===== config.mk =====
export PLATFORM = ihp-sg13g2
export DESIGN_NAME = div_seq_ctrl_flat
export DESIGN_NICKNAME = d
export VERILOG_FILES = /design/src/rtl/div_seq_ctrl_if.sv /design/src/rtl/div_seq_ctrl.sv /design/src/flat_wrapper.sv
export SDC_FILE = /design/constraint.sdc
export NUM_CORES = 1
export LEC_CHECK = 0
export ABC_AREA = 1
export BUFFER_PORTS_ARGS = -buffer_cell sg13g2_buf_2
export CAP_MARGIN = 20
export CELL_PAD_IN_SITES_DETAIL_PLACEMENT = 1
export CELL_PAD_IN_SITES_GLOBAL_PLACEMENT = 1
export CORE_UTILIZATION = 41
export CTS_CLUSTER_SIZE = 5
export DETAILED_ROUTE_END_ITERATION = 7
export HOLD_SLACK_MARGIN = 0.12
export PLACE_DENSITY_LB_ADDON = 0.1
export SETUP_SLACK_MARGIN = 0.2
export SLEW_MARGIN = 40
export SYNTH_ARGS = -nofsm -noshare
export SYNTH_HDL_FRONTEND = slang
export SYNTH_SLANG_ARGS = --single-unit

===== constraint.sdc =====
create_clock -name clk -period 1.8 [get_ports clk]
set_input_delay 0.18 -clock clk [delete_from_list [all_inputs] [get_ports clk]]
set_output_delay 0.18 -clock clk [all_outputs]
set_load 0.03 [all_outputs]

===== src/rtl/div_seq_ctrl_if.sv =====
// Bundle of the upstream operand stream, downstream result slot and divider START/DONE bus.
// slave is the controller's view; master is the view of whatever surrounds it.
interface div_seq_ctrl_if #(parameter int LEN = 16);
  logic           in_valid;
  logic           in_ready;
  logic [LEN-1:0] in_a;
  logic [LEN-1:0] in_b;
  logic           out_valid;
  logic           out_ready;
  logic [LEN-1:0] out_q;
  logic [LEN-1:0] out_r;
  logic           out_dz;
  logic           div_start;
  logic           div_done;
  logic [LEN-1:0] div_a;
  logic [LEN-1:0] div_b;
  logic [LEN-1:0] div_q;
  logic [LEN-1:0] div_r;

  modport slave (
    input  in_valid, in_a, in_b, out_ready, div_done, div_q, div_r,
    output in_ready, out_valid, out_q, out_r, out_dz, div_start, div_a, div_b
  );

  modport master (
    output in_valid, in_a, in_b, out_ready, div_done, div_q, div_r,
    input  in_ready, out_valid, out_q, out_r, out_dz, div_start, div_a, div_b
  );
endinterface


===== src/rtl/div_seq_ctrl.sv =====
// Valid/ready front-end for a sequential START/DONE divider with a registered result slot,
// local divide-by-zero resolution and a sticky watchdog on a hung divider.
//
// state  | meaning
// IDLE   | waiting for an operand pair (in_ready=1)
// LAUNCH | pulsing div_start, clearing the watchdog
// BUSY   | divider running, or result ready but blocked by a full slot
// ZERO   | zero divisor, waiting to write the saturated result
module div_seq_ctrl #(
  parameter int LEN = 16
) (
  input  logic          clk,
  input  logic          rst_n,
  div_seq_ctrl_if.slave bus,
  output logic          err
);

  localparam int             WDW      = $clog2(LEN + 3);
  localparam logic [WDW-1:0] WD_LIMIT = WDW'(LEN + 2);

  typedef enum logic [1:0] {IDLE, LAUNCH, BUSY, ZERO} state_t;

  state_t         state, state_nxt;
  logic [LEN-1:0] opa, opa_nxt;
  logic [LEN-1:0] opb, opb_nxt;
  logic [WDW-1:0] wd, wd_nxt;
  logic           err_nxt;
  logic           out_valid, out_valid_nxt;
  logic [LEN-1:0] out_q, out_q_nxt;
  logic [LEN-1:0] out_r, out_r_nxt;
  logic           out_dz, out_dz_nxt;
  logic           slot_ok;
  logic           slot_wr;

  assign slot_ok       = !out_valid || bus.out_ready;
  // a write wins over the drain, so back-to-back results keep out_valid high
  assign out_valid_nxt = slot_wr || (out_valid && !bus.out_ready);

  always_ff @(posedge clk or negedge rst_n) begin
    if (!rst_n) begin
      state     <= IDLE;
      opa       <= '0;
      opb       <= '0;
      wd        <= '0;
      err       <= 1'b0;
      out_valid <= 1'b0;
      out_q     <= '0;
      out_r     <= '0;
      out_dz    <= 1'b0;
    end else begin
      state     <= state_nxt;
      opa       <= opa_nxt;
      opb       <= opb_nxt;
      wd        <= wd_nxt;
      err       <= err_nxt;
      out_valid <= out_valid_nxt;
      out_q     <= out_q_nxt;
      out_r     <= out_r_nxt;
      out_dz    <= out_dz_nxt;
    end
  end

  always_comb begin
    state_nxt  = state;
    opa_nxt    = opa;
    opb_nxt    = opb;
    wd_nxt     = wd;
    err_nxt    = err;
    slot_wr    = 1'b0;
    out_q_nxt  = out_q;
    out_r_nxt  = out_r;
    out_dz_nxt = out_dz;
    case (state)
      IDLE: begin
        if (bus.in_valid) begin
          opa_nxt   = bus.in_a;
          opb_nxt   = bus.in_b;
          state_nxt = (bus.in_b == '0) ? ZERO : LAUNCH;
        end
      end
      LAUNCH: begin
        wd_nxt    = '0;
        state_nxt = BUSY;
      end
      BUSY: begin
        // watchdog only runs while the divider is still busy; a blocked slot never trips it
        if (!bus.div_done) begin
          wd_nxt = wd + WDW'(1);
          if (wd_nxt == WD_LIMIT) begin
            err_nxt   = 1'b1;
            state_nxt = IDLE;
          end
        end else if (slot_ok) begin
          slot_wr    = 1'b1;
          out_q_nxt  = bus.div_q;
          out_r_nxt  = bus.div_r;
          out_dz_nxt = 1'b0;
          state_nxt  = IDLE;
        end
      end
      ZERO: begin
        if (slot_ok) begin
          slot_wr    = 1'b1;
          out_q_nxt  = '1;
          out_r_nxt  = opa;
          out_dz_nxt = 1'b1;
          state_nxt  = IDLE;
        end
      end
      default: state_nxt = IDLE;
    endcase
  end

  assign bus.in_ready  = (state == IDLE);
  assign bus.div_start = (state == LAUNCH);
  assign bus.div_a     = opa;
  assign bus.div_b     = opb;
  assign bus.out_valid = out_valid;
  assign bus.out_q     = out_q;
  assign bus.out_r     = out_r;
  assign bus.out_dz    = out_dz;

endmodule


===== src/flat_wrapper.sv =====
// flat-port wrapper written by rule: the top's interface ports become plain ports
module div_seq_ctrl_flat 
#(
  parameter int LEN = 16
)
  (clk, rst_n, err, bus_in_valid, bus_in_a, bus_in_b, bus_out_ready, bus_div_done, bus_div_q, bus_div_r, bus_in_ready, bus_out_valid, bus_out_q, bus_out_r, bus_out_dz, bus_div_start, bus_div_a, bus_div_b);
  div_seq_ctrl_if #(.LEN(LEN)) bus_i ();
  input  logic clk;
  input  logic rst_n;
  output logic err;
  input wire logic [$bits(bus_i.in_valid)-1:0] bus_in_valid;
  input wire logic [$bits(bus_i.in_a)-1:0] bus_in_a;
  input wire logic [$bits(bus_i.in_b)-1:0] bus_in_b;
  input wire logic [$bits(bus_i.out_ready)-1:0] bus_out_ready;
  input wire logic [$bits(bus_i.div_done)-1:0] bus_div_done;
  input wire logic [$bits(bus_i.div_q)-1:0] bus_div_q;
  input wire logic [$bits(bus_i.div_r)-1:0] bus_div_r;
  output wire logic [$bits(bus_i.in_ready)-1:0] bus_in_ready;
  output wire logic [$bits(bus_i.out_valid)-1:0] bus_out_valid;
  output wire logic [$bits(bus_i.out_q)-1:0] bus_out_q;
  output wire logic [$bits(bus_i.out_r)-1:0] bus_out_r;
  output wire logic [$bits(bus_i.out_dz)-1:0] bus_out_dz;
  output wire logic [$bits(bus_i.div_start)-1:0] bus_div_start;
  output wire logic [$bits(bus_i.div_a)-1:0] bus_div_a;
  output wire logic [$bits(bus_i.div_b)-1:0] bus_div_b;
  assign bus_i.in_valid = bus_in_valid;
  assign bus_i.in_a = bus_in_a;
  assign bus_i.in_b = bus_in_b;
  assign bus_i.out_ready = bus_out_ready;
  assign bus_i.div_done = bus_div_done;
  assign bus_i.div_q = bus_div_q;
  assign bus_i.div_r = bus_div_r;
  assign bus_in_ready = bus_i.in_ready;
  assign bus_out_valid = bus_i.out_valid;
  assign bus_out_q = bus_i.out_q;
  assign bus_out_r = bus_i.out_r;
  assign bus_out_dz = bus_i.out_dz;
  assign bus_div_start = bus_i.div_start;
  assign bus_div_a = bus_i.div_a;
  assign bus_div_b = bus_i.div_b;
  div_seq_ctrl #(.LEN(LEN)) u_core (.clk(clk), .rst_n(rst_n), .bus(bus_i), .err(err));
endmodule

* Yosys cells after proc, flatten, opt, wreduce, memory -nomap -nowiden
Index checks and enable logic that the tools add are counted.
Storage, ports and cells: input port bits 69, logic and storage cells 58, bits in registers 74, output and inout port bits 69
Operators by class: mux-type cells 23, bitwise gates (word level) 1, add/subtract/negate cells 1, reductions and logical operators 14, equality and inequality tests 10
Operator list (number):
- $mux 16 | 6
- $pmux 16 s2 | 2
- $logic_not 16->1 | 1
- $mux 2 | 5
- $pmux 5 s2 | 1
- $pmux 2 s4 | 1
- $ne 2x2->1 const B | 3
- $reduce_and 2->1 | 3
- $add 5x1->5 const B | 1
- $eq 5x5->1 const B | 1
- $mux 1 | 5
- $mux 5 | 1
- $eq 2x2->1 const B | 2
- $ne 2x1->1 const B | 2
- $pmux 1 s2 | 2
- $reduce_and 4->1 | 1
- $reduce_bool 2->1 | 2
- $ne 3x2->1 const B | 1
- $reduce_and 3->1 | 1
- $eq 2x1->1 const B | 1
- $logic_not 1->1 | 2
- $logic_not 2->1 | 1
- $logic_or 1x1->1 | 2
- $logic_and 1x1->1 | 1
- $not 1->1 | 1

* Logic depth before layout (Yosys ltp)
Gate-level depths: netlist of run 1.
depth in word-level cells 6, mapped depth 7, mapped depth without buffers 7

* Least setup slack after synthesis of run 1
Ideal clock, no wire load.
path kind register to register, start point register u_core.state[0], end point register u_core.wd[2], path buffers 0, cell stages (with the launch flop) 6, slack 0.804 ns, arrival time 0.873 ns, path through dfrbpq_1 -> inv_2 -> nor2_1 -> nor2_2 -> or2_1 -> a21oi_1
Between the ends: cells in the longest elaborated chain, start to end 3, elaborated cells between the ends (all ways) 6, those cells by class eq/ne (3); mux (1); reduce/logical (2)
RTL lines:
- start, declared | line div_seq_ctrl.sv:23 | state_t state, state_nxt;
- start signal, assigned | line div_seq_ctrl.sv:51 | state <= state_nxt;
- $eq 2x1->1 (*)
- net bus_div_start | line flat_wrapper.sv:23 | output wire logic [$bits(bus_i.div_start)-1:0] bus_div_start;
- $reduce_bool 2->1 (no line)
- $reduce_and 2->1 (no line)
- end signal, assigned | line div_seq_ctrl.sv:54 | wd <= wd_nxt;
- end, declared | line div_seq_ctrl.sv:26 | logic [WDW-1:0] wd, wd_nxt;
The timed path passes the listed nets; every way through them passes the cells marked *. A chain may end at the register's enable or synchronous reset.

* Worst setup path in the final report of run 1
start point register u_core.state[0], end point register u_core.out_q[4] (netlist: u_core.bus.out_q[4])
Between the ends: cells in the longest elaborated chain, start to end 3, elaborated cells between the ends (all ways) 8, those cells by class eq/ne (5); mux (1); reduce/logical (2)
RTL lines:
- $eq 2x2->1 | line div_seq_ctrl.sv:73 | case (state)
- $ne 2x1->1 (no line), or another cell as far along
- $reduce_and 4->1 (no line)
- end signal, assigned | line div_seq_ctrl.sv:57 | out_q <= out_q_nxt;
- end, declared | line div_seq_ctrl.sv:29 | logic [LEN-1:0] out_q, out_q_nxt;
Parallel ways exist; a longest one is shown, timed or not.

==> results of run 1 <==
==> routing by layer <==
| metal | GRT usage | part of all wire | routed length [microns] |
|---|---|---|---|
| Metal2 | 0.252 | 0.59 | 9520 |
| Metal3 | 0.132 | 0.40 | 6430 |
| Metal4 | 0.00362 | 0.015 | 241 |
| Metal5 | 0 | 0 | 0 |
==> power by group through the flow <==
stage / registers, uW / clock network (uW) / logic, uW
2_1_floorplan: 4140 / 0 / 781
3_3_place_gp: 3520 / 0 / 2240
3_5_place_dp: 3540 / 0 / 2280
4_1_cts: 3530 / 1150 / 2380
5_1_grt: 3600 / 1210 / 2610
6_report: 3540 / 1120 / 2400
==> stage by stage <==
stage | worst slack, ps | cells | instance area (sq um)
finish | 534 | 594 | 8780
detailed placement | 608 | 503 | 7250
CTS | 579 | 594 | 8780
floorplan | 804 | 343 | 5910
global route | 396 | 594 | 8780
global placement | 695 | 503 | 7250
==> worst paths after layout <==
check	start	slack, ps	to
hold / removal	u_core.err$_DFFE_PN0P_	290	u_core.err$_DFFE_PN0P_
max in group asynchronous	rst_n	830	u_core.bus.out_r[12]$_DFFE_PN0P_
min in group asynchronous	rst_n	440	u_core.bus.div_b[1]$_DFFE_PN0P_
setup / recovery	u_core.state[0]$_DFFE_PN0P_	530	u_core.bus.out_q[4]$_DFFE_PN0P_
hold reg to reg	u_core.err$_DFFE_PN0P_	290	u_core.err$_DFFE_PN0P_
setup reg to reg	u_core.state[0]$_DFFE_PN0P_	530	u_core.bus.out_q[4]$_DFFE_PN0P_
==> state kept, by name (all words and copies together) (netlist names) <==
signal,count
u_core.err,1
u_core.bus.div_a,16
u_core.bus.out_dz,1
u_core.state,2
u_core.bus.out_q,16
u_core.bus.div_b,16
u_core.wd,5
u_core.bus.out_r,16
u_core.bus.out_valid,1
==> cells in the mapped netlist <==
library cell / count / area, sq um
dfrbpq_1: 74 / 3630
a21oi_1: 52 / 472
nor2_1: 47 / 341
inv_1: 45 / 245
nand2_1: 33 / 240
o21ai_1: 28 / 254
nor3_1: 17 / 154
mux2_1: 10 / 181
buf_2: 8 / 72.6
buf_4: 6 / 87.1
nand3_1: 6 / 54.4
inv_2: 3 / 21.8
buf_1: 2 / 14.5
nand2_2: 2 / 21.8
nand2b_1: 2 / 18.1
nor2_2: 2 / 21.8
a21o_1: 1 / 12.7
a21oi_2: 1 / 14.5
buf_8: 1 / 23.6
nor2b_1: 1 / 9.07
nor3_2: 1 / 16.3
or2_1: 1 / 9.07
==> what timing repair did <==
action	4_1_cts	5_1_grt
hold buffers	68	0
hold endpoints to repair	71	0
gates resized for setup	0	0
==> layout by cell type, fill, tap and decap left out, types with 3 or more instances in the layout <==
master and instances:
nor3_1 17, inv_1 51, nand2_1 33, dfrbpq_1 74, a21oi_1 52, buf_2 139, nand3_1 6, inv_2 3
dlygate4sd3_1 68, o21ai_1 28, mux2_1 10, nor2_1 47, buf_1 38, buf_8 16
==> logic make-up (layout without fill, tap and decap cells) <==
logic type,count (synthesis),in the layout,synth area share
buffers and inverters,65,316,0.0786
DFF,74,74,0.613
and+or+nand+nor,112,112,0.150
AOI/OAI and AO/OA,82,82,0.127
muxes,10,10,0.0307
==> layout make-up <==
class / count / share of cell area
flip-flops and latches: 74 / 0.413
clock buffers: 17 / 0.0446
repair buffers: 245 / 0.301
clock inverters: 6 / 0.00372
multi-input cells: 204 / 0.207
inverters: 48 / 0.0304
==> flow_metrics.py, run 1 <==
metrics = {
    "synthesis": {
        "synth_warnings": 1,
        "netlist_area_sq_um": 5910,
        "ys_ff_latch": 74,
        "post_synth.cell_area_avg_sq_um": 17.2,
        "ys_seq_area_frac": 0.613,
        "synth.net_count": 412,
        "netlist_instances": 343,
        "synth_cell_types": 22,
    },
    "sta": {
        "whs_ps": 287,
        "relSlewSlack": 0.913,
        "worstMarginPinSlew_ps": 218,
        "fmax_mhz": 790,
        "hold_viol": 0,
        "min_period_ps": 1270,
        "rsz0062_at_grt": "false",
        "skew_ps": 2.14,
        "drv_fanout": 1,
        "setup_viol": 0,
        "drv_slew": 0,
        "tns_ps": 0,
        "post-route-period-util": 0.703,
    },
    "layout": {
        "nFillCells": 911,
        "seq_area_sq_um": 3630,
        "multiInputGateArea_sq_um": 1820,
        "final_core_util": 0.627,
        "nets": 659,
        "insertedDiodeCount": 0,
        "drive_gt1_frac": 0.278,
        "syn_to_final_growth_pct": 48.6,
    },
    "setup_path": {
        "reg2regPathDepth": 7,
        "worstSetupStartpointType": "flip-flop",
        "worst_path_max_delay_cell": "dfrbpq_1",
        "endpoint_kind": "flip-flop",
        "worstPathArrival_ps": 1470,
        "crit_path_cell_trace": "inv_2 -> a21oi_2 -> nand2_2 -> buf_1 -> buf_1 -> nor3_1 -> a21oi_1",
        "critPathBufInv": 3,
        "cp_top_family": "buffers and inverters",
        "cp.depth": 7,
        "worstPathRequired_ps": 2000,
        "max_stage_delay_ps": 270,
        "critPathMostFrequentCell": "buf_1",
        "critical_path_class": "flip-flop to flip-flop",
        "cp_max_fo": 8,
    },
    "clocking": {
        "clock-sinks": 74,
        "h-tree-depth": 4,
        "postCtsSetupBuffers": 0,
        "clock_latency_ps": 330,
        "tritoncts": "built",
        "clk_pin_slew_worst_paths_ps": 30,
        "numCtsBuffers": 17,
        "cts_max_path_buffers": 2,
        "root_buffer": "buf_4",
    },
    "global_route": {
        "grt_overflow": 0,
        "grt_max_degree": 17,
        "antenna_found_initial": 0,
        "grt_first_pass_wirelength_microns": 24700,
        "track_usage": 0.0933,
        "grt_pass1_vias": 3511,
    },
    "floorplan": {
        "pin_count": 138,
        "start_util": 0.422,
        "core_area_sq_um": 14000,
        "num_rows": 31,
        "nWellTaps": 0,
        "fp.dieW_microns": 155,
        "die_y_microns": 155,
        "dieArea_sq_um": 24000,
    },
    "detailed_routing": {
        "drt_wl_total_microns": 16200,
        "drc_errors": 0,
        "wl_per_cell_microns": 27.3,
        "vias": 3166,
        "vias_per_cell": 5.33,
        "drt_iter0_markers": 185,
        "postRouteAntennaNets": 0,
        "first_pass_iters": 6,
    },
    "outcome": {
        "run_status": "finished with violations",
        "violations": "fanout limit",
    },
    "place": {
        "place.gp.congestion": 0.548,
        "port_buffers": 137,
        "post-dp-hpwl_microns": 11500,
    },
    "pwr": {
        "ir_drop_mv": 12.0,
        "internal_power_uw": 4790,
        "switchingPower_uw": 2260,
        "power_uw": 7050,
        "leakage_uw": 0.338,
        "power_per_cell_area_nw_per_um2": 803,
        "switching_share": 0.320,
        "pwr-share-seq": 0.502,
        "p_comb_frac": 0.340,
        "p_clk_frac": 0.159,
    },
    "hold_path": {
        "min_path_type": "flip-flop to flip-flop",
        "hold_depth": 1,
    },
    "job": {
        "drv_cap": 0,
    },
}
(Power assumes the default switching activity.)
==> inputs of run 2 (changes only) <==
CORE_UTILIZATION = 38   (was 41)
clock period = 1.2 ns   (was 1.8 ns; I/O delays follow)
==> run 2 against run 1 <==
Effect of this change: the flow still finishes with violations (fanout limit); maximum frequency rose by 27%; flip-flop and latch count stayed put; worst setup slack got worse by 330 ps; clock skew is 3.7 ps higher; die area up 6.1%; clock-buffer cell count is the same; critical endpoint is now u_core.bus.out_q[6]$_DFFE_PN0P_; largest cell class unchanged; largest power group unchanged.
==> flow_metrics.py, run 2 (synthesis results as in run 1) <==
metrics = {
    "global_route": {
        "grt_pass1_vias": 3460,
        "antenna_found_initial": 0,
        "grt_max_degree": 17,
        "grt_first_pass_wirelength_microns": 24500,
        "grt_overflow": 0,
        "track_usage": 0.0862,
    },
    "setup_path": {
        "worstPathArrival_ps": 1210,
        "crit_path_cell_trace": "inv_4 -> a21oi_2 -> nand2_2 -> buf_1 -> buf_1 -> buf_2 -> nor3_2 -> a21oi_2",
        "rr_endpoint": "u_core.bus.out_q[6]$_DFFE_PN0P_",
        "reg2regPathDepth": 8,
        "cp-endpoint": "u_core.bus.out_q[6]$_DFFE_PN0P_",
        "cp_top_family": "buffers and inverters",
        "crit_start": "u_core.state[0]$_DFFE_PN0P_",
        "worstPathRequired_ps": 1410,
        "cp_max_fo": 6,
        "worstSetupStartpointType": "flip-flop",
        "worst_path_max_delay_cell": "dfrbpq_2",
        "endpoint_kind": "flip-flop",
        "critical_path_class": "flip-flop to flip-flop",
        "critPathBufInv": 4,
        "max_stage_delay_ps": 230,
        "r2r-start": "u_core.state[0]$_DFFE_PN0P_",
        "cp.depth": 8,
        "ff2ff_setup_slack_ps": 200,
    },
    "job": {
        "drv_cap": 0,
    },
    "outcome": {
        "run_status": "finished with violations",
        "violations": "fanout limit",
    },
    "place": {
        "placed_cell_area_sq_um": 7300,
        "post-dp-hpwl_microns": 11700,
        "port_buffers": 137,
        "place.gp.congestion": 0.555,
    },
    "layout": {
        "insertedDiodeCount": 0,
        "nets": 675,
        "most-common-layout-cells": "156 x buf_2, 72 x dfrbpq_1, 69 x dlygate4sd3_1, 51 x inv_1, 47 x a21oi_1",
        "final_common_cell": "buf_2",
        "final_area_sq_um": 9080,
        "drive_gt1_frac": 0.331,
        "syn_to_final_growth_pct": 53.7,
    },
    "floorplan": {
        "num_rows": 32,
        "nWellTaps": 0,
        "fp.dieW_microns": 160,
        "dieArea_sq_um": 25500,
        "die_y_microns": 160,
        "core_area_sq_um": 15000,
        "start_util": 0.393,
        "pin_count": 138,
    },
    "clocking": {
        "cts_max_path_buffers": 2,
        "tritoncts": "built",
        "clk_pin_slew_worst_paths_ps": 30,
        "clock-sinks": 74,
        "h-tree-depth": 4,
        "clock_latency_ps": 330,
        "numCtsBuffers": 17,
        "root_buffer": "buf_4",
    },
    "detailed_routing": {
        "wl_metal3_microns": 6790,
        "postRouteAntennaNets": 0,
        "wl_metal2_microns": 9590,
        "drc_errors": 0,
        "wl_per_cell_microns": 27.0,
        "vias": 3170,
        "drt_wl_total_microns": 16500,
        "first_pass_iters": 4,
        "drt_iter0_markers": 138,
        "vias_per_cell": 5.20,
        "dr_wl_metal4_microns": 108,
    },
    "sta": {
        "setup_viol": 0,
        "relSlewSlack": 0.910,
        "drv_fanout": 1,
        "drv_slew": 0,
        "skew_ps": 5.87,
        "worstMarginPinSlew_ps": 226,
        "post-route-period-util": 0.829,
        "fmax_mhz": 1000,
        "rsz0062_at_grt": "true",
        "hold_viol": 0,
        "min_period_ps": 995,
        "tns_ps": 0,
    },
    "pwr": {
        "ir_drop_mv": 14.5,
        "power_per_cell_area_nw_per_um2": 1190,
        "leakage_uw": 0.387,
    },
    "hold_path": {
        "min_path_type": "flip-flop to flip-flop",
    },
}
==> run 2: cell count changes in the layout (fill, tap and decap cells not counted), sizes merged <==
cell / delta
buf: +15
dlygate4sd3: +1
==> run 2: area by class of cell <==
cell class	count	area [sq um]
Timing Repair Buffer	261	2860
Clock inverter	6	32.7
Clock buffer	17	392
Multi-Input combinational cell	204	1890
Inverter	48	270
Fill cell	990	5950
Sequential cell	74	3630
==> run 2: per-layer routing <==
| layer | vias up | part of all wire | track usage |
|---|---|---|---|
| Metal4 | 0 | 0.0065 | 0 |
| Metal3 | 28 | 0.41 | 0.127 |
| Metal2 | 1445 | 0.58 | 0.230 |
| Metal1 | 1697 | - | - |
| Metal5 | - | 0 | 0 |
==> run 2: worst min path at each step <==
stage | start | endpoint | slack (ps) | cells past startpoint
after floorplan | rst_n | u_core.bus.div_a[0]$_DFFE_PN0P_ | 220 | 0
after global placement | u_core.bus.out_q[3]$_DFFE_PN0P_ | u_core.bus.out_q[3]$_DFFE_PN0P_ | 280 | 2
after detailed placement | u_core.err$_DFFE_PN0P_ | u_core.err$_DFFE_PN0P_ | 280 | 1
after CTS | u_core.err$_DFFE_PN0P_ | u_core.err$_DFFE_PN0P_ | 290 | 1
after global routing | u_core.err$_DFFE_PN0P_ | u_core.err$_DFFE_PN0P_ | 300 | 1
final | u_core.err$_DFFE_PN0P_ | u_core.err$_DFFE_PN0P_ | 280 | 1
==> run 2: power by group <==
group / switching [uW] / total [uW] / internal (uW)
combinational: 2340 / 3800 / 1450
sequential: 415 / 5310 / 4890
clock: 667 / 1690 / 1020
total: 3430 / 10800 / 7360
==> run 2: what timing repair did <==
action,4_1_cts,5_1_grt
pin swaps,0,4
hold buffers,69,0
gates resized for setup,8,33
gates cloned,0,0
endpoints found under the hold margin,72,0
setup endpoints to repair,55,58
setup buffers,1,9
==> run 2: worst register-to-register path, stage delays in order, from the launching register on <==
cell	delay [ps]
dfrbpq_2	230
inv_4	50
a21oi_2	80
nand2_2	130
buf_1	100
buf_1	60
buf_2	80
nor3_2	100
a21oi_2	50
==> run 2: per-stage QoR <==
stage	util	hold WS [ps]	total power (uW)	setup WS, ps	instances
floorplan	-	217	7390	204	343
global route	0.604	300	11300	138	610
global placement	0.485	276	8670	177	508
detailed placement	0.485	279	8780	107	508
finish	0.604	285	10800	205	610
CTS	0.590	287	10700	173	601
==> inputs of run 3 (changes only) <==
clock period = 1 ns   (was 1.2 ns; I/O delays follow)
==> run 3 against run 2 <==
Effect of this change: the flow finishes with violations (fanout limit, setup timing); utilization up 8.9 points; combinational power up 67%; clock skew up 1.2 ps; hold slack worse by 270 ps; maximum frequency down 2.8%; total power up 40%; critical path type unchanged; register-to-register slack worse by 230 ps; largest power group unchanged; non-clock buffer count up 12; die area unchanged; final cell count up 3.4%.
==> flow_metrics.py, run 3 (synthesis results as in run 1) <==
metrics = {
    "place": {
        "post-dp-hpwl_microns": 11700,
        "post-place-ws_ps": 43.1,
        "port_buffers": 137,
        "place.gp.congestion": 0.540,
    },
    "floorplan": {
        "dieArea_sq_um": 25500,
        "core_area_sq_um": 15000,
        "die_y_microns": 160,
        "num_rows": 32,
        "nWellTaps": 0,
        "fp.dieW_microns": 160,
        "start_util": 0.393,
        "pin_count": 138,
    },
    "detailed_routing": {
        "first_pass_iters": 4,
        "drc_errors": 0,
        "drt_wl_total_microns": 18700,
        "dr_wl_metal4_microns": 173,
        "vias": 3367,
        "wl_metal3_microns": 7220,
        "postRouteAntennaNets": 0,
        "vias_per_cell": 5.34,
        "wl_per_cell_microns": 29.7,
        "drt_iter0_markers": 149,
        "wl_metal2_microns": 11300,
    },
    "pwr": {
        "ir_drop_mv": 17.5,
        "power_uw": 15100,
        "power_per_cell_area_nw_per_um2": 1450,
        "leakage_uw": 0.333,
    },
    "clocking": {
        "clock_latency_ps": 340,
        "numCtsBuffers": 17,
        "tritoncts": "built",
        "clk_pin_slew_worst_paths_ps": 40,
        "clock-sinks": 74,
        "cts_max_path_buffers": 2,
        "root_buffer": "buf_4",
        "h-tree-depth": 4,
        "ctsHoldBuffers": 66,
    },
    "global_route": {
        "grt_overflow": 0,
        "antenna_found_initial": 0,
        "grt_first_pass_wirelength_microns": 25900,
        "track_usage": 0.0915,
        "grt_max_degree": 17,
        "grt_pass1_vias": 3542,
    },
    "layout": {
        "drive_gt1_frac": 0.437,
        "final_common_cell": "buf_2",
        "nFillCells": 898,
        "most-common-layout-cells": "124 x buf_2, 66 x dlygate4sd3_1, 61 x dfrbpq_1, 57 x buf_8, 51 x inv_1",
        "nets": 687,
        "multiInputGateArea_sq_um": 2100,
        "seq_area_sq_um": 3650,
        "insertedDiodeCount": 0,
        "syn_to_final_growth_pct": 76.4,
    },
    "setup_path": {
        "worst_path_max_delay_cell": "dfrbpq_2",
        "cp_max_fo": 7,
        "worstSetupStartpointType": "flip-flop",
        "ff2ff_setup_slack_ps": -20,
        "worstPathArrival_ps": 1210,
        "worstPathRequired_ps": 1190,
        "endpoint_kind": "flip-flop",
        "crit_path_cell_trace": "nand2_2 -> buf_4 -> buf_2 -> nor2_1 -> a21oi_1 -> o21ai_1",
        "max_stage_delay_ps": 230,
        "critical_path_class": "flip-flop to flip-flop",
    },
    "hold_path": {
        "min_path_type": "input port to flip-flop",
    },
    "sta": {
        "relSlewSlack": 0.903,
        "worstMarginPinSlew_ps": 244,
        "skew_ps": 7.03,
        "drv_fanout": 1,
        "rsz0062_at_grt": "true",
        "hold_viol": 0,
        "fmax_mhz": 976,
        "post-route-period-util": 1.02,
        "min_period_ps": 1020,
        "whs_ps": 19.5,
        "setup_viol": 2,
        "fin_ws_ps": -24.2,
        "drv_slew": 0,
    },
    "outcome": {
        "run_status": "finished with violations",
        "violations": "fanout limit, setup timing",
    },
    "job": {
        "drv_cap": 0,
    },
}
-- run 3: what timing repair did --
item                       in CTS  in global routing
pin swaps                       7                 33
gates resized for setup        82                 96
hold endpoints to repair       73                  3
setup buffers                  22                  3
setup endpoints to repair      67                 98
-- run 3: report_power, final --
part / internal (uW) / total, uW / switching, uW
combinational: 3130 / 6360 / 3230
clock: 1320 / 2230 / 904
sequential: 5920 / 6550 / 639
total: 10400 / 15100 / 4770
-- run 3: worst paths after layout --
path                                                  from  cells past startpoint                         endpoint
hold reg to reg            u_core.bus.div_b[4]$_DFFE_PN0P_                      2  u_core.bus.div_b[4]$_DFFE_PN0P_
min in group asynchronous                            rst_n                      3  u_core.bus.div_a[3]$_DFFE_PN0P_
setup reg to reg               u_core.state[0]$_DFFE_PN0P_                      6  u_core.bus.out_r[5]$_DFFE_PN0P_
max in group asynchronous                            rst_n                      4  u_core.bus.out_r[1]$_DFFE_PN0P_
hold / removal                               bus_out_ready                      4   u_core.bus.out_valid$_DFF_PN0_
setup / recovery               u_core.state[0]$_DFFE_PN0P_                      6  u_core.bus.out_r[5]$_DFFE_PN0P_
-- run 3: area by class of cell --
class                      instances  area share
sequential                        74       0.350
clock buffer                      26      0.0439
clock inverter                     6     0.00313
inverter                          48      0.0263
timing repair buffer             273       0.375
multi-input combinational        204       0.202
-- run 3: critical path: cells and delay by family (launching register included) --
family	cells	cell delay, ps
compound gates	2	230
buf+inv	2	220
flops	1	230
simple gates	2	190
-- run 3: through the flow --
stage,setup TNS [ps],cell area (sq um),cells,util
floorplan,0,5980,343,-
global placement,0,7400,508,0.492
detailed placement,0,7400,508,0.492
CTS,0,9700,628,0.645
global route,-353,10400,631,0.693
finish,-34.9,10400,631,0.693
-- run 3: routing by layer --
metal | GRT usage | share of wire | vias up
Metal5 | 0 | 0.00037 | -
Metal4 | 0.00266 | 0.0092 | 2
Metal3 | 0.131 | 0.39 | 44
Metal2 | 0.247 | 0.61 | 1583
Metal1 | - | - | 1738
